File: src/rtl/range_pkg.sv
// Shared types and widths for the range scan controller.
package range_pkg;

    localparam int RAM_WORDS_DEF     = 256;
    localparam int RAM_ADDR_BITS_DEF = 8;
    localparam int CNT_W             = 16;
    localparam int START_W           = 32;
    localparam int N_W               = 22;

    typedef enum logic [2:0] {
        IDLE,
        LAUNCH,
        WAIT,
        SCAN,
        DRAIN,
        DONE
    } scan_state_t;

endpackage

File: src/rtl/scan_max_tracker.sv
// Aligns returned counts with their read addresses and keeps the running max.
// The first returned word of a scan always loads, so an all-zero range reports
// max_n = base; later words replace it only when strictly greater, so ties keep
// the lowest address.
module scan_max_tracker
    import range_pkg::*;
#(
    parameter int ADDR_BITS = RAM_ADDR_BITS_DEF,
    parameter int RD_LAT    = 1
) (
    input  logic                 clk,
    input  logic                 reset,
    input  logic                 clear,
    input  logic                 issue,
    input  logic [ADDR_BITS-1:0] issue_addr,
    input  logic [N_W-1:0]       base,
    input  logic [CNT_W-1:0]     rng_count,
    output logic [CNT_W-1:0]     max_count,
    output logic [N_W-1:0]       max_n
);

    logic [RD_LAT-1:0]                vld_q;
    logic [RD_LAT-1:0][ADDR_BITS-1:0] tag_q;
    logic                             first_q;
    logic [CNT_W-1:0]                 max_count_q;
    logic [N_W-1:0]                   max_n_q;
    logic                             hit;

    assign hit       = vld_q[RD_LAT-1] && (first_q || (rng_count > max_count_q));
    assign max_count = max_count_q;
    assign max_n     = max_n_q;

    // Tag pipe shift and max update; clear also flushes anything in flight.
    always_ff @(posedge clk) begin
        if (reset || clear) begin
            vld_q       <= '0;
            tag_q       <= '0;
            first_q     <= 1'b1;
            max_count_q <= '0;
            max_n_q     <= '0;
        end else begin
            vld_q[0] <= issue;
            tag_q[0] <= issue_addr;
            for (int i = 1; i < RD_LAT; i++) begin
                vld_q[i] <= vld_q[i-1];
                tag_q[i] <= tag_q[i-1];
            end
            if (hit) begin
                first_q     <= 1'b0;
                max_count_q <= rng_count;
                max_n_q     <= base + N_W'(tag_q[RD_LAT-1]);
            end
        end
    end

endmodule

File: src/rtl/range_scan_ctrl.sv
// Range scan controller: launches the range unit, waits for completion, then
// walks every result word and reports the largest count and its n.
// Optional feature macro: SCAN_TIMEOUT_EN bounds the WAIT state by TIMEOUT
// cycles and reports expiry on error.
module range_scan_ctrl
    import range_pkg::*;
#(
    parameter int RAM_WORDS     = RAM_WORDS_DEF,
    parameter int RAM_ADDR_BITS = RAM_ADDR_BITS_DEF,
    parameter int RD_LAT        = 1,
    parameter int TIMEOUT       = 50_000_000
) (
    input  logic                     clk,
    input  logic                     reset,
    input  logic                     scan_req,
    input  logic [N_W-1:0]           base,
    input  logic [RAM_ADDR_BITS-1:0] user_addr,
    output logic                     rng_go,
    output logic [START_W-1:0]       rng_start,
    input  logic                     rng_done,
    input  logic [CNT_W-1:0]         rng_count,
    output logic                     busy,
    output logic                     result_valid,
    output logic [CNT_W-1:0]         max_count,
    output logic [N_W-1:0]           max_n,
    output logic                     error
);

    scan_state_t              state_q, state_d;
    logic [N_W-1:0]           base_q, base_d;
    logic [RAM_ADDR_BITS-1:0] addr_q, addr_d;
    logic [2:0]               drain_q, drain_d;
    logic                     rv_q, rv_d;
    logic                     clear;
    logic                     issue;

`ifdef SCAN_TIMEOUT_EN
    logic [31:0]              tmo_q, tmo_d;
    logic                     err_q, err_d;
`endif

    // Next state, datapath controls and port arbitration.
    always_comb begin
        state_d = state_q;
        base_d  = base_q;
        addr_d  = addr_q;
        drain_d = drain_q;
        rv_d    = rv_q;
        clear   = 1'b0;
`ifdef SCAN_TIMEOUT_EN
        err_d   = err_q;
        tmo_d   = '0;
`endif
        case (state_q)
            IDLE, DONE: begin
                if (scan_req) begin
                    state_d = LAUNCH;
                    base_d  = base;
                    rv_d    = 1'b0;
                    clear   = 1'b1;
`ifdef SCAN_TIMEOUT_EN
                    err_d   = 1'b0;
`endif
                end
            end
            LAUNCH: state_d = WAIT;
            WAIT: begin
                if (rng_done) begin
                    state_d = SCAN;
                    addr_d  = '0;
                end
`ifdef SCAN_TIMEOUT_EN
                else if (tmo_q == 32'(TIMEOUT - 1)) begin
                    state_d = IDLE;
                    err_d   = 1'b1;
                end else begin
                    tmo_d = tmo_q + 32'd1;
                end
`endif
            end
            SCAN: begin
                if (addr_q == RAM_ADDR_BITS'(RAM_WORDS - 1)) begin
                    state_d = DRAIN;
                    drain_d = '0;
                end else begin
                    addr_d = addr_q + 1'b1;
                end
            end
            DRAIN: begin
                // Last read returns during the RD_LAT-th drain cycle.
                if (drain_q == 3'(RD_LAT - 1)) begin
                    state_d = DONE;
                    rv_d    = 1'b1;
                end else begin
                    drain_d = drain_q + 3'd1;
                end
            end
            default: state_d = IDLE;
        endcase

        rng_go = (state_q == LAUNCH);
        busy   = (state_q == LAUNCH) || (state_q == WAIT) ||
                 (state_q == SCAN)   || (state_q == DRAIN);
        issue  = (state_q == SCAN);
        case (state_q)
            IDLE, DONE:   rng_start = START_W'(user_addr);
            LAUNCH, WAIT: rng_start = START_W'(base_q);
            default:      rng_start = START_W'(addr_q);
        endcase
    end

    // Control state registers.
    always_ff @(posedge clk) begin
        if (reset) begin
            state_q <= IDLE;
            base_q  <= '0;
            addr_q  <= '0;
            drain_q <= '0;
            rv_q    <= 1'b0;
        end else begin
            state_q <= state_d;
            base_q  <= base_d;
            addr_q  <= addr_d;
            drain_q <= drain_d;
            rv_q    <= rv_d;
        end
    end

`ifdef SCAN_TIMEOUT_EN
    // WAIT cycle counter and sticky timeout flag.
    always_ff @(posedge clk) begin
        if (reset) begin
            tmo_q <= '0;
            err_q <= 1'b0;
        end else begin
            tmo_q <= tmo_d;
            err_q <= err_d;
        end
    end
    assign error = err_q;
`else
    assign error = 1'b0;
`endif

    assign result_valid = rv_q;

    scan_max_tracker #(
        .ADDR_BITS (RAM_ADDR_BITS),
        .RD_LAT    (RD_LAT)
    ) u_tracker (
        .clk        (clk),
        .reset      (reset),
        .clear      (clear),
        .issue      (issue),
        .issue_addr (addr_q),
        .base       (base_q),
        .rng_count  (rng_count),
        .max_count  (max_count),
        .max_n      (max_n)
    );

endmodule

File: config.mk
export PLATFORM = asap7
export DESIGN_NAME = range_scan_ctrl
export DESIGN_NICKNAME = d
export VERILOG_FILES = /design/src/rtl/range_pkg.sv /design/src/rtl/scan_max_tracker.sv /design/src/rtl/range_scan_ctrl.sv
export SDC_FILE = /design/constraint.sdc
export NUM_CORES = 1
export LEC_CHECK = 0
export BUFFER_PORTS_ARGS = -buffer_cell BUFx2_ASAP7_75t_R
export CAP_MARGIN = 10
export CORE_ASPECT_RATIO = 1.5
export CORE_MARGIN = 1
export CORE_UTILIZATION = 44
export CORNER = BC
export CTS_CLUSTER_DIAMETER = 40
export CTS_CLUSTER_SIZE = 40
export DETAILED_ROUTE_END_ITERATION = 6
export PLACE_DENSITY_LB_ADDON = 0.15
export SYNTH_ARGS = -nofsm -noshare
export SYNTH_HDL_FRONTEND = slang
export SYNTH_SLANG_ARGS = --single-unit
File: constraint.sdc
# times in ps, capacitances in fF
create_clock -name clk -period 405 [get_ports clk]
set_clock_uncertainty 10 [all_clocks]
set_input_delay 60.75 -clock clk [delete_from_list [all_inputs] [get_ports clk]]
set_output_delay 60.75 -clock clk [all_outputs]
set_load 2 [all_outputs]
======== Word level (Yosys, flattened, before mapping) ========
Cells that the tools add are included.
word-level totals
  logic and storage cells ................. 61
  output and inout bits ................... 74
  input bits .............................. 50
  flip-flop bits (word level) ............. 85
cells by class
  add/subtract/negate cells ............... 3
  magnitude comparators ................... 1
  reduce and logical (&&, ||, !) cells .... 18
  eq/ne operators ......................... 12
  muxes and demuxes ....................... 17
operators by type and width
  operator                                                          count
  22-bit case mux with 2 select lines                               1
  22-bit by 8-bit adder with 22-bit output                          1
  3-bit 2-to-1 mux                                                  6
  16-bit greater-than comparator                                    1
  8-bit 2-to-1 mux                                                  2
  8-bit case mux with 2 select lines                                1
  3-bit case mux with 5 select lines                                1
  2-bit != test (second input constant)                             6
  3-bit AND reduction                                               3
  8-bit by 1-bit adder with 8-bit output (second input constant)    1
  8-bit == test (second input constant)                             1
  3-bit by 2-bit == test with 1-bit output (second input constant)  2
  3-bit == test (second input constant)                             2
  3-bit zero test                                                   2
  3-bit case mux with 2 select lines                                1
  2-bit nonzero test                                                3
  1-bit logical OR                                                  5
  1-bit 2-to-1 mux                                                  4
  4-bit AND reduction                                               1
  2-bit OR reduction                                                2
  3-bit by 1-bit adder with 3-bit output (second input constant)    1
  3-bit by 1-bit == test with 1-bit output (second input constant)  1
  1-bit case mux with 2 select lines                                1
  2-bit AND reduction                                               1
  1-bit logical AND                                                 1

======== Longest topological paths before layout ========
Gate-level depths: netlist (run 1).
  depth after elaboration ................. 4
  depth in mapped cells ................... 11
  mapped depth without buffers ............ 9

======== By module ========
A second synthesis (run 1) with hierarchy kept.
second synthesis, totals
  cell total of the unflattened synthesis .. 634
  area total of the unflattened synthesis .. 76.778 um^2
by module, submodules not included
  module            sequential area each (um^2)  area each (um^2)  times used  cells each
  scan_max_tracker  13.997                       42.486            1           334
  range_scan_ctrl   10.789                       34.292            1           300

======== Worst setup path before layout (run 1) ========
No wires, ideal clock.
  path type ............................... register -> register
  from .................................... register base_q[0]
  to ...................................... register u_tracker.max_n_q[14] (netlist: u_tracker.max_n[14])
  arrival time ............................ 276.4 ps
  library setup time ...................... 15.2 ps
  path slack .............................. 103.4 ps
  required time ........................... 379.8 ps
  clock period less this slack ............ 301.6 ps
  buffers on the path ..................... 2
  cell stages (with the launch flop) ...... 12
  path through ............................ DFFHQNx1 -> BUFx2 -> NOR2x1 -> FAx1 -> MAJx2 -> MAJx2 -> OA211x2 -> BUFx6f -> OR5x1 -> OR3x1 -> XOR2x2 -> OA211x2
between the ends
  longest elaborated chain between the ends .. 1
RTL lines
  what                                      line                    source
  start, declared                           range_scan_ctrl.sv:30   logic [N_W-1:0] base_q, base_d;
  start signal, assigned                    range_scan_ctrl.sv:122  base_q <= base_d;
  22-bit by 8-bit adder with 22-bit output  scan_max_tracker.sv:51  max_n_q <= base + N_W'(tag_q[RD_LAT-1]);
  end signal, assigned                      scan_max_tracker.sv:51
  end, declared                             scan_max_tracker.sv:26  logic [N_W-1:0] max_n_q;
No other way between the ends.
A chain may end at the register's enable or synchronous reset.

======== Worst setup path after layout (run 1) ========
  from .................................... register state_q[0]
  to ...................................... output port rng_start[7]
between the ends
  longest elaborated chain between the ends .. 3
  elaborated cells between the ends (all ways) .. 7
  those cells by class .................... 3 x eq/ne; 1 x mux; 3 x reduce/logical
RTL lines
  what                                                              line                    source
  start, declared                                                   range_scan_ctrl.sv:29   scan_state_t state_q, state_d;
  start signal, assigned                                            range_scan_ctrl.sv:121  state_q <= state_d;
  3-bit by 1-bit == test with 1-bit output (tied with other cells)  range_scan_ctrl.sv:105  case (state_q)
  2-bit OR reduction                                                range_scan_ctrl.sv:105
  22-bit case mux with 2 select lines *                             range_scan_ctrl.sv:105
  end, declared                                                     range_scan_ctrl.sv:19   output logic [START_W-1:0] rng_start,
Mark *: on every way between the ends. The rest lies on a longest branch, timed or not.

==> metrics.txt, run 1 <==
status=completed; overall fraction of global-route tracks in use=8.026%; flip-flop and latch count after synthesis=85; vias after detailed routing=5421; final setup violation count=0; worst setup path end=rng_start[7]; CP max stage delay=49 ps; count of warnings emitted by yosys=1; TritonCTS clock tree=done; Core Region=165.7 um2; Synth Instances=601; Most Used Layer, Global Route=M3; Layout Cells excl Fill=805; number of clock buffers inserted by TritonCTS=9; die outline area=226.8 um2; chip width=12.63 um; Vias per Instance=6.734; DRC errors left=0; slew at the pin closest to its max-slew limit=128.5 ps; routed wire length on M3=788 um; grt M4 use=2.254%; clock sink total=85; type of origin of the critical path=flop; clock latency at the later pin of the worst-skew pair=49 ps; CP endpoint kind=output pin; routability congestion estimate=0.5215; number of filler instances in the final layout=940; final critical-path required period=316.0 ps; final WL=1.510 mm; cell total after placement=789; required time at the worst-slack endpoint=334 ps; ratio of final minimum period to clock period=78.02%; Max-Slew Margin vs Limit=59.84%; leakage power total=54.15 nW; worst reg2reg path depth=9; maximum vdd ir drop=5102 uV; first-pass GRT wire length=2.423 mm; Mapped Area=74.62 um2; kind of cell adding the most delay to the critical path=buffers and inverters; detail-routed net length per standard cell=1.876 um; cts hold-fix bufs=0; Synth Area per Inst=0.1242 um2; number of antenna-violating nets in the routed design=0; launch point of the worst path=state_q[0]$_SDFFE_PP0P_; critical-path maximum fanout=24; post-placement setup slack=97.39 ps; register area share after synthesis=33.22%; depth of the CTS H-tree=3; max-cap check violation count=0; floorplan row count=58; Synth cell types=37; maximum achievable frequency=3165 MHz; number of buffers inserted to repair setup after CTS=0; Worst Hold Class=input pin to flop; M2 GRT Util=16.24%; clock transition at the registers of the reported paths=21 ps; largest net degree at the start of global routing=54; cells resized by post-CTS repair=0; placed wire-length estimate=1.145 mm; cell repeated most along the worst path=AO21x1_ASAP7_75t_R; routing usage on M3=17.63%; post-route design area=85.03 um2; placed cell areas=82.87 um2; cell with the largest stage delay on the worst path=INVx1_ASAP7_75t_R; terminus of the critical flop-to-flop path=u_tracker.max_n[14]$_SDFFE_PP0P_; list of cells traversed by the critical path=BUFx3 -> INVx1 -> AND3x1 -> AO21x1 -> AO21x1 -> BUFx2; cell depth of the worst setup path=6; Routed M2 length=563 um; number of global-route vias before repair=5217; unrepaired setup endpoints after global routing=no; vertical die dimension=17.95 um; Worst Slack Setup Final=89.02 ps; number of nets at the end of the flow=735; cell chosen for the clock root=BUFx4_ASAP7_75t_R; beginning of the worst register-to-register path=base_q[0]$_SDFFE_PP0P_; I/O pin cnt=124; Starting Density=45.02%; # diodes=0; number of I/O port buffers=112; total negative setup slack=0 ps; total M4 wirelength after detailed routing=95 um; clock buffer depth=2; drt pass-1 iters=3; Final Slew Violations=0; worst setup path class=flop to output pin; buffers plus inverters on the worst setup path=3; Area Growth Syn to Fin=13.95%; Initial DRC Count=172; Pwr per Cell Area=16320 mW/mm2; data arrival at the endpoint of the critical path=245 ps; final core utilization=51.30%; r2r setup slk=99 ps; Fin. Hold Viols=0; total overflow reported by the global router=0; ratio of cells with drive above 1 in the final layout=45.72%
-- power by group --
| group | internal, mW | total, mW | leakage (nW) | switching (mW) |
|---|---|---|---|---|
| clock | 0.132 | 0.242 | 1.82 | 0.109 |
| combinational | 0.327 | 0.665 | 38.4 | 0.338 |
| sequential | 0.396 | 0.481 | 13.9 | 0.0850 |
| total | 0.855 | 1.39 | 54.1 | 0.532 |
-- routing by layer --
| metal | vias up | part of all wire (%) |
|---|---|---|
| M7 | - | 0 |
| M6 | 0 | 0 |
| M5 | 0 | 4.2 |
| M4 | 78 | 6.3 |
| M3 | 278 | 52 |
| M2 | 2886 | 37 |
| M1 | 2179 | - |
-- per-stage QoR --
stage / power (mW) / hold slack (ps)
6_report: 1.387 / 21.04
5_1_grt: 1.433 / 17.60
4_1_cts: 1.392 / 19.47
3_5_place_dp: 1.158 / 30.28
3_3_place_gp: 1.154 / 29.86
2_1_floorplan: 1.062 / 27.66
-- flip-flops by register name (all words and copies together), names as in the netlist --
name / cells
u_tracker.max_n: 22
state_q: 3
u_tracker.tag_q: 8
addr_q: 8
u_tracker.first_q: 1
u_tracker.vld_q: 1
base_q: 22
drain_q: 3
result_valid: 1
u_tracker.max_count: 16
-- final cells by class --
type | instances | area, um2 | share of cell area, %
clock buffers | 15 | 2.085 | 2.452
clock inverters | 1 | 0.07290 | 0.08573
inverters | 60 | 2.624 | 3.086
multi-input cells | 398 | 42.76 | 50.29
flip-flops and latches | 85 | 24.79 | 29.15
well taps | 116 | 3.383 | 3.978
tie cells | 11 | 0.4811 | 0.5658
repair buffers | 119 | 8.835 | 10.39
-- cells in the mapped netlist --
master                instances  area share (%)
FAx1_ASAP7_75t_R              1            0.27
INVx1_ASAP7_75t_R            60             3.5
AO221x1_ASAP7_75t_R           2            0.39
BUFx3_ASAP7_75t_R             3            0.35
XNOR2x2_ASAP7_75t_R          10             2.1
AO211x2_ASAP7_75t_R           1            0.31
MAJx2_ASAP7_75t_R             9             1.6
XOR2x2_ASAP7_75t_R           21             4.5
AND3x1_ASAP7_75t_R           16             1.9
OR3x1_ASAP7_75t_R            20             2.3
AND4x1_ASAP7_75t_R            2            0.27
OR3x4_ASAP7_75t_R             2            0.35
OAI22x1_ASAP7_75t_R           8             1.6
OA211x2_ASAP7_75t_R          74              12
OR5x1_ASAP7_75t_R             2            0.31
BUFx6f_ASAP7_75t_R            3            0.59
AOI22x1_ASAP7_75t_R           1            0.20
AO21x1_ASAP7_75t_R           19             2.2
BUFx2_ASAP7_75t_R            51             5.0
OR2x2_ASAP7_75t_R            17             2.0
OAI21x1_ASAP7_75t_R           5            0.78
AO32x1_ASAP7_75t_R            2            0.31
NOR3x1_ASAP7_75t_R            1            0.21
OA22x2_ASAP7_75t_R            5            0.98
AND5x1_ASAP7_75t_R            1            0.16
DFFHQNx1_ASAP7_75t_R         85              33
TIELOx1_ASAP7_75t_R           1           0.059
AND2x2_ASAP7_75t_R           20             2.3
NOR2x1_ASAP7_75t_R           32             3.8
OR4x2_ASAP7_75t_R             1            0.16
XNOR2x1_ASAP7_75t_R           2            0.47
AOI211x1_ASAP7_75t_R          3            0.70
NAND2x1_ASAP7_75t_R          77             9.0
OR4x1_ASAP7_75t_R             8             1.1
AOI21x1_ASAP7_75t_R          11             1.7
AO22x1_ASAP7_75t_R            6             1.1
OA21x2_ASAP7_75t_R           19             2.6
-- kinds of logic (layout without fill, tap and decap cells) --
group | Yosys count | count (layout) | synth area share (%)
and+or+nand+nor | 199 | 199 | 23.90
AOI/OAI and AO/OA | 156 | 156 | 24.40
adders and majority gates | 10 | 10 | 1.856
xor gates and xnor gates | 33 | 33 | 7.132
other | 1 | 11 | 0.05862
buffers and inverters | 117 | 195 | 9.437
DFF | 85 | 85 | 33.22
-- worst min path at each step --
| stage | startpoint | to | slack (ps) | cells after the start |
|---|---|---|---|---|
| final | base[16] | base_q[16]$_SDFFE_PP0P_ | 21 | 2 |
| after global routing | base[16] | base_q[16]$_SDFFE_PP0P_ | 18 | 2 |
| after CTS | base[3] | base_q[3]$_SDFFE_PP0P_ | 19 | 2 |
| after detailed placement | u_tracker.vld_q$_SDFF_PP0_ | u_tracker.first_q$_SDFFE_PP1P_ | 30 | 1 |
| after global placement | u_tracker.vld_q$_SDFF_PP0_ | u_tracker.first_q$_SDFFE_PP1P_ | 30 | 1 |
| after floorplan | u_tracker.vld_q$_SDFF_PP0_ | u_tracker.first_q$_SDFFE_PP1P_ | 28 | 1 |
-- layout by cell type (no fill, tap or decap), types with 20 or more instances in the layout --
cell | Yosys | routed
BUFx2_ASAP7_75t_R | 51 | 114
DFFHQNx1_ASAP7_75t_R | 85 | 85
NAND2x1_ASAP7_75t_R | 77 | 77
OA211x2_ASAP7_75t_R | 74 | 74
INVx1_ASAP7_75t_R | 60 | 60
NOR2x1_ASAP7_75t_R | 32 | 32
XOR2x2_ASAP7_75t_R | 21 | 21
AND2x2_ASAP7_75t_R | 20 | 20
OR3x1_ASAP7_75t_R | 20 | 20
(Power assumes the default switching activity.)
==> run 2: changes to the inputs <==
clock period = 260 ps   (was 405 ps; I/O delays follow)
==> run 2 against run 1 <==
- the run now ends with setup timing unresolved
- clock power is 82% higher
- routed wire length is 3.3% higher
- combinational power is 86% higher
- utilization is 4.8 points higher
- sequential power is 50% higher
- total power is 73% higher
- global-route usage hardly changed
- critical endpoint is now u_tracker.max_n[14]$_SDFFE_PP0P_
- largest cell class unchanged
- largest power group unchanged
==> metrics.txt, run 2 (synthesized netlist as in run 1, its figures left out) <==
detail-routed net length per standard cell=1.773 um (-5.5%); cell chosen for the clock root=BUFx4_ASAP7_75t_R; DRC errors left=0 (unchanged); number of antenna-violating nets in the routed design=0 (unchanged); type of origin of the critical path=flop; required time at the worst-slack endpoint=290 ps (-45 ps); number of clock buffers inserted by TritonCTS=9 (unchanged); depth of the CTS H-tree=3 (unchanged); maximum vdd ir drop=7132 uV (+40%); critical-path maximum fanout=4 (-83%); slew at the pin closest to its max-slew limit=72.29 ps (-56.24 ps); clock transition at the registers of the reported paths=19 ps (-2 ps); max-cap check violation count=0 (unchanged); final critical-path required period=268.4 ps; Routed M2 length=578 um (+2.7%); largest net degree at the start of global routing=54 (unchanged); placed cell areas=86.23 um2 (+4.0%); Fin. Hold Viols=0 (unchanged); vias after detailed routing=5653 (+4.3%); drt pass-1 iters=4 (+1); CP endpoint kind=flop; M2 GRT Util=15.98% (-0.26 points); total overflow reported by the global router=0 (unchanged); ratio of cells with drive above 1 in the final layout=52.75% (+7.0 points); number of I/O port buffers=112 (unchanged); die outline area=226.8 um2 (unchanged); chip width=12.63 um (unchanged); overall fraction of global-route tracks in use=8.017% (-0.0095 points); Final Slew Violations=0 (unchanged); worst reg2reg path depth=9 (unchanged); status=finished with violations; routability congestion estimate=0.5266 (+0.98%); power after layout=2.403 mW (+73%); vertical die dimension=17.95 um (unchanged); leakage power total=64.41 nW (+19%); unrepaired setup endpoints after global routing=yes; total M4 wirelength after detailed routing=76 um (-20%); number of nets at the end of the flow=810 (+10%); data arrival at the endpoint of the critical path=298 ps (+53 ps); I/O pin cnt=124 (unchanged); placed wire-length estimate=1.198 mm (+4.7%); Starting Density=45.02% (unchanged); worst setup path class=flop to flop; final setup violation count=4 (+4); Worst Slack Setup Final=-8.412 ps (-97.43 ps); leading cell types in the layout, fill and taps excluded=BUFx2_ASAP7_75t_R (128), DFFHQNx1_ASAP7_75t_R (80), NAND2x1_ASAP7_75t_R (75), OA211x2_ASAP7_75t_R (74), INVx1_ASAP7_75t_R (56); ratio of final minimum period to clock period=103.2%; r2r setup slk=-8 ps (-108 ps); post-placement setup slack=-10.66 ps (-108.0 ps); # diodes=0 (unchanged); Most Used Layer, Global Route=M3; maximum achievable frequency=3726 MHz; Initial DRC Count=147 (-15%); Max-Slew Margin vs Limit=77.41% (+18 points); commonest non-fill, non-tap cell in the layout=BUFx2_ASAP7_75t_R; Vias per Instance=6.424 (-4.6%); routed wire length on M3=841 um (+6.7%); clock latency at the later pin of the worst-skew pair=49 ps (about the same); Area Growth Syn to Fin=24.70%; clock buffer depth=2 (unchanged); Pwr per Cell Area=25830 mW/mm2 (+58%); final WL=1.560 mm (+3.3%); worst hold margin=2.665 ps (-18.38 ps); Hold Crit Depth=2 (unchanged); Core Region=165.7 um2 (unchanged); TritonCTS clock tree=done; first-pass GRT wire length=2.433 mm (+0.41%); violated checks=setup timing; Worst Hold Class=input pin to flop; post-route design area=93.05 um2 (+9.4%); number of global-route vias before repair=5452 (+4.5%); clock sink total=85 (unchanged); floorplan row count=58 (unchanged); routing usage on M3=18.12% (+0.49 points); grt M4 use=1.664% (-0.59 points)
## run 2: path summary, 6_finish.rpt
| path | startpoint | endpoint |
|---|---|---|
| max | base_q[0]$_SDFFE_PP0P_ | u_tracker.max_n[14]$_SDFFE_PP0P_ |
| min | rng_count[8] | u_tracker.max_count[8]$_SDFFE_PP0P_ |
| max reg2reg | base_q[0]$_SDFFE_PP0P_ | u_tracker.max_n[14]$_SDFFE_PP0P_ |
| min reg2reg | u_tracker.vld_q$_SDFF_PP0_ | u_tracker.first_q$_SDFFE_PP1P_ |
## run 2: final cells by class
type | instances | area [um2]
Multi-Input combinational cell | 398 | 43.00
Fill cell | 945 | 72.70
Tie cell | 11 | 0.4811
Clock inverter | 2 | 0.1458
Clock buffer | 14 | 2.493
Sequential cell | 85 | 24.86
Timing Repair Buffer | 194 | 15.95
Tap cell | 116 | 3.383
Inverter | 60 | 2.741
## run 2: timing repair
action | CTS | global route
cloned | 1 | 3
resized for setup | 19 | 18
setup buffers | 4 | 6
hold buffers | 17 | 10
pin swaps | 6 | 5
endpoints found under the hold margin | 17 | 10
setup endpoints to repair | 30 | 18
## run 2: worst max-delay path, stage by stage, from the launching register on
cell,delay [ps]
DFFHQNx1_ASAP7_75t_R,46
NOR2x2_ASAP7_75t_R,12
FAx1_ASAP7_75t_R,18
MAJx2_ASAP7_75t_R,24
MAJx2_ASAP7_75t_R,21
OA211x2_ASAP7_75t_R,28
OR5x1_ASAP7_75t_R,32
OR3x1_ASAP7_75t_R,25
XOR2x2_ASAP7_75t_R,25
OA211x2_ASAP7_75t_R,18
## run 2: metrics by stage
step,utilization [%],std cells,setup TNS [ps]
final,56.14,880,-22.49
after CTS,55.01,861,-17.85
after detailed placement,52.02,823,-49.29
after floorplan,-,611,-110.4
after global routing,56.14,880,-93.18
after global placement,52.02,823,-35.90
## run 2: report_power, final
group / switching, mW / internal, mW / leakage, nW / total [mW]
logic: 0.604 / 0.638 / 47.9 / 1.24
clock network: 0.175 / 0.266 / 2.38 / 0.441
registers: 0.101 / 0.620 / 14.1 / 0.721
total: 0.879 / 1.52 / 64.4 / 2.40
## run 2: metal layers
metal	vias up	share of wire [%]
M1	2328	-
M2	2994	37
M3	247	54
M4	82	4.9
M5	2	4.0
M6	0	0
M7	-	0
==> run 3: changes to the inputs <==
ABC_AREA = 1   (was not set)
==> run 3 against run 2 <==
- the run now ends clean
- final area grew 7.1%
- critical endpoint is now rng_start[6]
- global-route usage shrank 0.15 points
- largest cell class unchanged
- via count grew 1.1%
==> metrics.txt, run 3 <==
detail-routed net length per standard cell=1.601 um (-9.7%); Hold Crit Depth=3 (+1); ratio of final minimum period to clock period=97.06% (-6.2 points); required time at the worst-slack endpoint=211 ps (-79 ps); Initial DRC Count=97 (-34%); post-synthesis simple-gate area fraction=32.01% (+8.1 points); post-placement setup slack=9.215 ps (+19.87 ps); placed wire-length estimate=1.285 mm (+7.2%); Core Region=184.1 um2 (+11%); vias after detailed routing=5718 (+1.1%); number of I/O port buffers=112 (unchanged); TritonCTS clock tree=done; DRC errors left=0 (unchanged); worst setup path class=flop to output pin; clock transition at the registers of the reported paths=19 ps (about the same); worst hold margin=2.359 ps (-0.3068 ps); final WL=1.551 mm (-0.58%); Fin. Hold Viols=0 (unchanged); data arrival at the endpoint of the critical path=203 ps (-95 ps); CP endpoint kind=output pin; top cells by count, synth=NOR2x1_ASAP7_75t_R (106), INVx1_ASAP7_75t_R (102), DFFHQNx1_ASAP7_75t_R (85), NAND2x1_ASAP7_75t_R (71), OAI21x1_ASAP7_75t_R (45); vertical die dimension=18.81 um (+4.8%); clock latency at the later pin of the worst-skew pair=48 ps (about the same); final core utilization=54.15% (-2.0 points); number of global-route vias before repair=5693 (+4.4%); leading cell types in the layout, fill and taps excluded=BUFx2_ASAP7_75t_R (148), NOR2x1_ASAP7_75t_R (102), INVx1_ASAP7_75t_R (98), DFFHQNx1_ASAP7_75t_R (82), NAND2x1_ASAP7_75t_R (70); beginning of the worst register-to-register path=u_tracker.tag_q[0]$_SDFF_PP0_; maximum vdd ir drop=7885 uV (+11%); maximum achievable frequency=3963 MHz (+6.4%); final critical-path required period=252.4 ps (-16.06 ps); largest cells by area after synthesis=DFFHQNx1_ASAP7_75t_R (30%), NOR2x1_ASAP7_75t_R (11%), NAND2x1_ASAP7_75t_R (7.5%), OAI21x1_ASAP7_75t_R (6.3%), AOI21x1_ASAP7_75t_R (5.6%); type of origin of the critical path=flop; primary flip-flop cell chosen by synthesis mapping=DFFHQNx1_ASAP7_75t_R; floorplan row count=61 (+5.2%); Area Growth Syn to Fin=20.26%; final setup violation count=0 (-4); Synth Instances=682 (+13%); Routed M2 length=564 um (-2.4%); area leader, netlist=DFFHQNx1_ASAP7_75t_R; # diodes=0 (unchanged); clock buffer depth=2 (unchanged); number of nets at the end of the flow=895 (+10%); die outline area=248.4 um2 (+9.6%); largest family of logic cells by synthesized area=simple AND/OR/NAND/NOR gates; Mapped Area=82.90 um2 (+11%); ratio of cells with drive above 1 in the final layout=41.09% (-12 points); routed wire length on M3=829 um (-1.4%); chip width=13.21 um (+4.5%); commonest non-fill, non-tap cell in the layout=BUFx2_ASAP7_75t_R; Async SR Flop Fraction=0% (unchanged); Max-Slew Margin vs Limit=77.69% (+0.28 points); Starting Density=45.03% (about the same); critical hold path startpoint=rng_count[3]; cell chosen for the clock root=BUFx4_ASAP7_75t_R; post-synthesis share of cell area spent on full adders, half adders and majority gates=0.4045% (-1.5 points); register area share after synthesis=29.90% (-3.3 points); fraction of power consumed by the clock network=17.6% (-0.7 points); switching power summed over all nets=864.6 uW (-1.6%); placed cell areas=93.56 um2 (+8.5%); routability congestion estimate=0.5365 (+1.9%); critical-path maximum fanout=9 (+5); number of antenna-violating nets in the routed design=0 (unchanged); largest net degree at the start of global routing=38 (-30%); total negative setup slack=0 ps (+22.49 ps); depth of the CTS H-tree=3 (unchanged); cell with the most instances after synthesis=NOR2x1_ASAP7_75t_R; r2r setup slk=15 ps (+23 ps); count of warnings emitted by yosys=1 (unchanged); status=completed; unrepaired setup endpoints after global routing=yes; share of the synthesized area in the top cell type=29.90% (-3.3 points); overall fraction of global-route tracks in use=7.867% (-0.15 points); Synth cell types=37 (unchanged); XOR/XNOR Fraction of Synth Area=7.351% (+0.22 points); terminus of the critical flop-to-flop path=u_tracker.max_n[18]$_SDFFE_PP0P_; Gate power share=50.6% (-1.1 points); number of clock buffers inserted by TritonCTS=9 (unchanged); clock sink total=85 (unchanged); Worst Slack Setup Final=7.644 ps (+16.06 ps); worst-case hold path end point=u_tracker.max_count[3]$_SDFFE_PP0P_; Pwr per Cell Area=22210 mW/mm2 (-14%); portion of total power attributed to sequential cells=31.8% (+1.8 points); Final Slew Violations=0 (unchanged); max-cap check violation count=0 (unchanged); drt pass-1 iters=2 (-2); Synth Area per Inst=0.1216 um2 (-2.1%); I/O pin cnt=124 (unchanged); total overflow reported by the global router=0 (unchanged); compound-gate portion of the synthesized area=19.75% (-4.7 points); power after layout=2.214 mW (-7.9%); slew at the pin closest to its max-slew limit=71.40 ps (-0.8930 ps); Layout Cells excl Fill=969 (+10%); Worst Hold Class=input pin to flop; first-pass GRT wire length=2.571 mm (+5.7%); total M4 wirelength after detailed routing=79 um (+3.9%); cell-internal power=1.349 mW (-11%); flip-flop and latch count after synthesis=85 (unchanged); switching power as a share of total power=39.05% (+2.5 points); leakage power total=63.45 nW (-1.5%); cell total after placement=913 (+11%); Vias per Instance=5.901 (-8.1%); worst reg2reg path depth=13 (+4); post-route design area=99.70 um2 (+7.1%); launch point of the worst path=state_q[0]$_SDFFE_PP0P_
run 3: cell types whose count changed in the layout (fill, tap and decap cells not counted), sizes merged, moves of 14 or more:
cell	previous run	this run
OA211	74	22
BUF	208	193
OR3	22	0
NOR2	32	133
OR2	17	3
INV	62	107
AOI21	11	40
OAI21	5	45
run 3: cells by family after synthesis:
group	Yosys count
other	1
and+or+nand+nor	271
DFF	85
xor gates and xnor gates	38
buffers and inverters	145
AOI/OAI and AO/OA	140
adders and majority gates	2
run 3: layout make-up:
type / instances / area, um2
Clock buffer: 13 / 2.143
Clock inverter: 1 / 0.07290
Fill cell: 1046 / 84.40
Inverter: 106 / 4.797
Multi-Input combinational cell: 451 / 49.76
Sequential cell: 85 / 24.83
Tap cell: 122 / 3.558
Tie cell: 11 / 0.4811
Timing Repair Buffer: 180 / 14.06
run 3: how the worst max path moves through the flow:
stage	depth (start not counted)	to
CTS	7	rng_start[21]
detailed placement	13	u_tracker.max_n[17]$_SDFFE_PP0P_
global placement	13	u_tracker.max_n[18]$_SDFFE_PP0P_
global route	6	rng_start[4]
floorplan	12	u_tracker.max_n[14]$_SDFFE_PP0P_
finish	6	rng_start[6]
run 3: what timing repair did:
action                                 CTS  global route
hold buffers                            38             0
pin swaps                                0             3
setup buffers                            2             2
setup endpoints to repair               22            22
endpoints found under the hold margin   42             0
gates resized for setup                  5            19
run 3: layer usage:
metal  share of wire, %  vias up  global-route usage (%)
M7                    0        -                       0
M6                    0        0                       0
M5                  5.0        0                   3.191
M4                  5.1       84                   2.104
M3                   53      218                   17.22
M2                   36     2984                   15.63
M1                    -     2432                       -
run 3: power by group through the flow:
stage | sequential [mW] | clock [mW] | combinational [mW]
6_report | 0.703 | 0.390 | 1.12
5_1_grt | 0.708 | 0.412 | 1.18
4_1_cts | 0.698 | 0.397 | 1.08
3_5_place_dp | 0.722 | 0 | 1.04
3_3_place_gp | 0.721 | 0 | 1.03
2_1_floorplan | 0.717 | 0 | 0.857
run 3: critical path: stages (launching register included):
cell and delay (ps):
DFFHQNx2_ASAP7_75t_R 49, BUFx6f_ASAP7_75t_R 18, AO21x2_ASAP7_75t_R 22, NOR2x2_ASAP7_75t_R 11
BUFx6f_ASAP7_75t_R 16, AO221x1_ASAP7_75t_R 21, BUFx2_ASAP7_75t_R 15
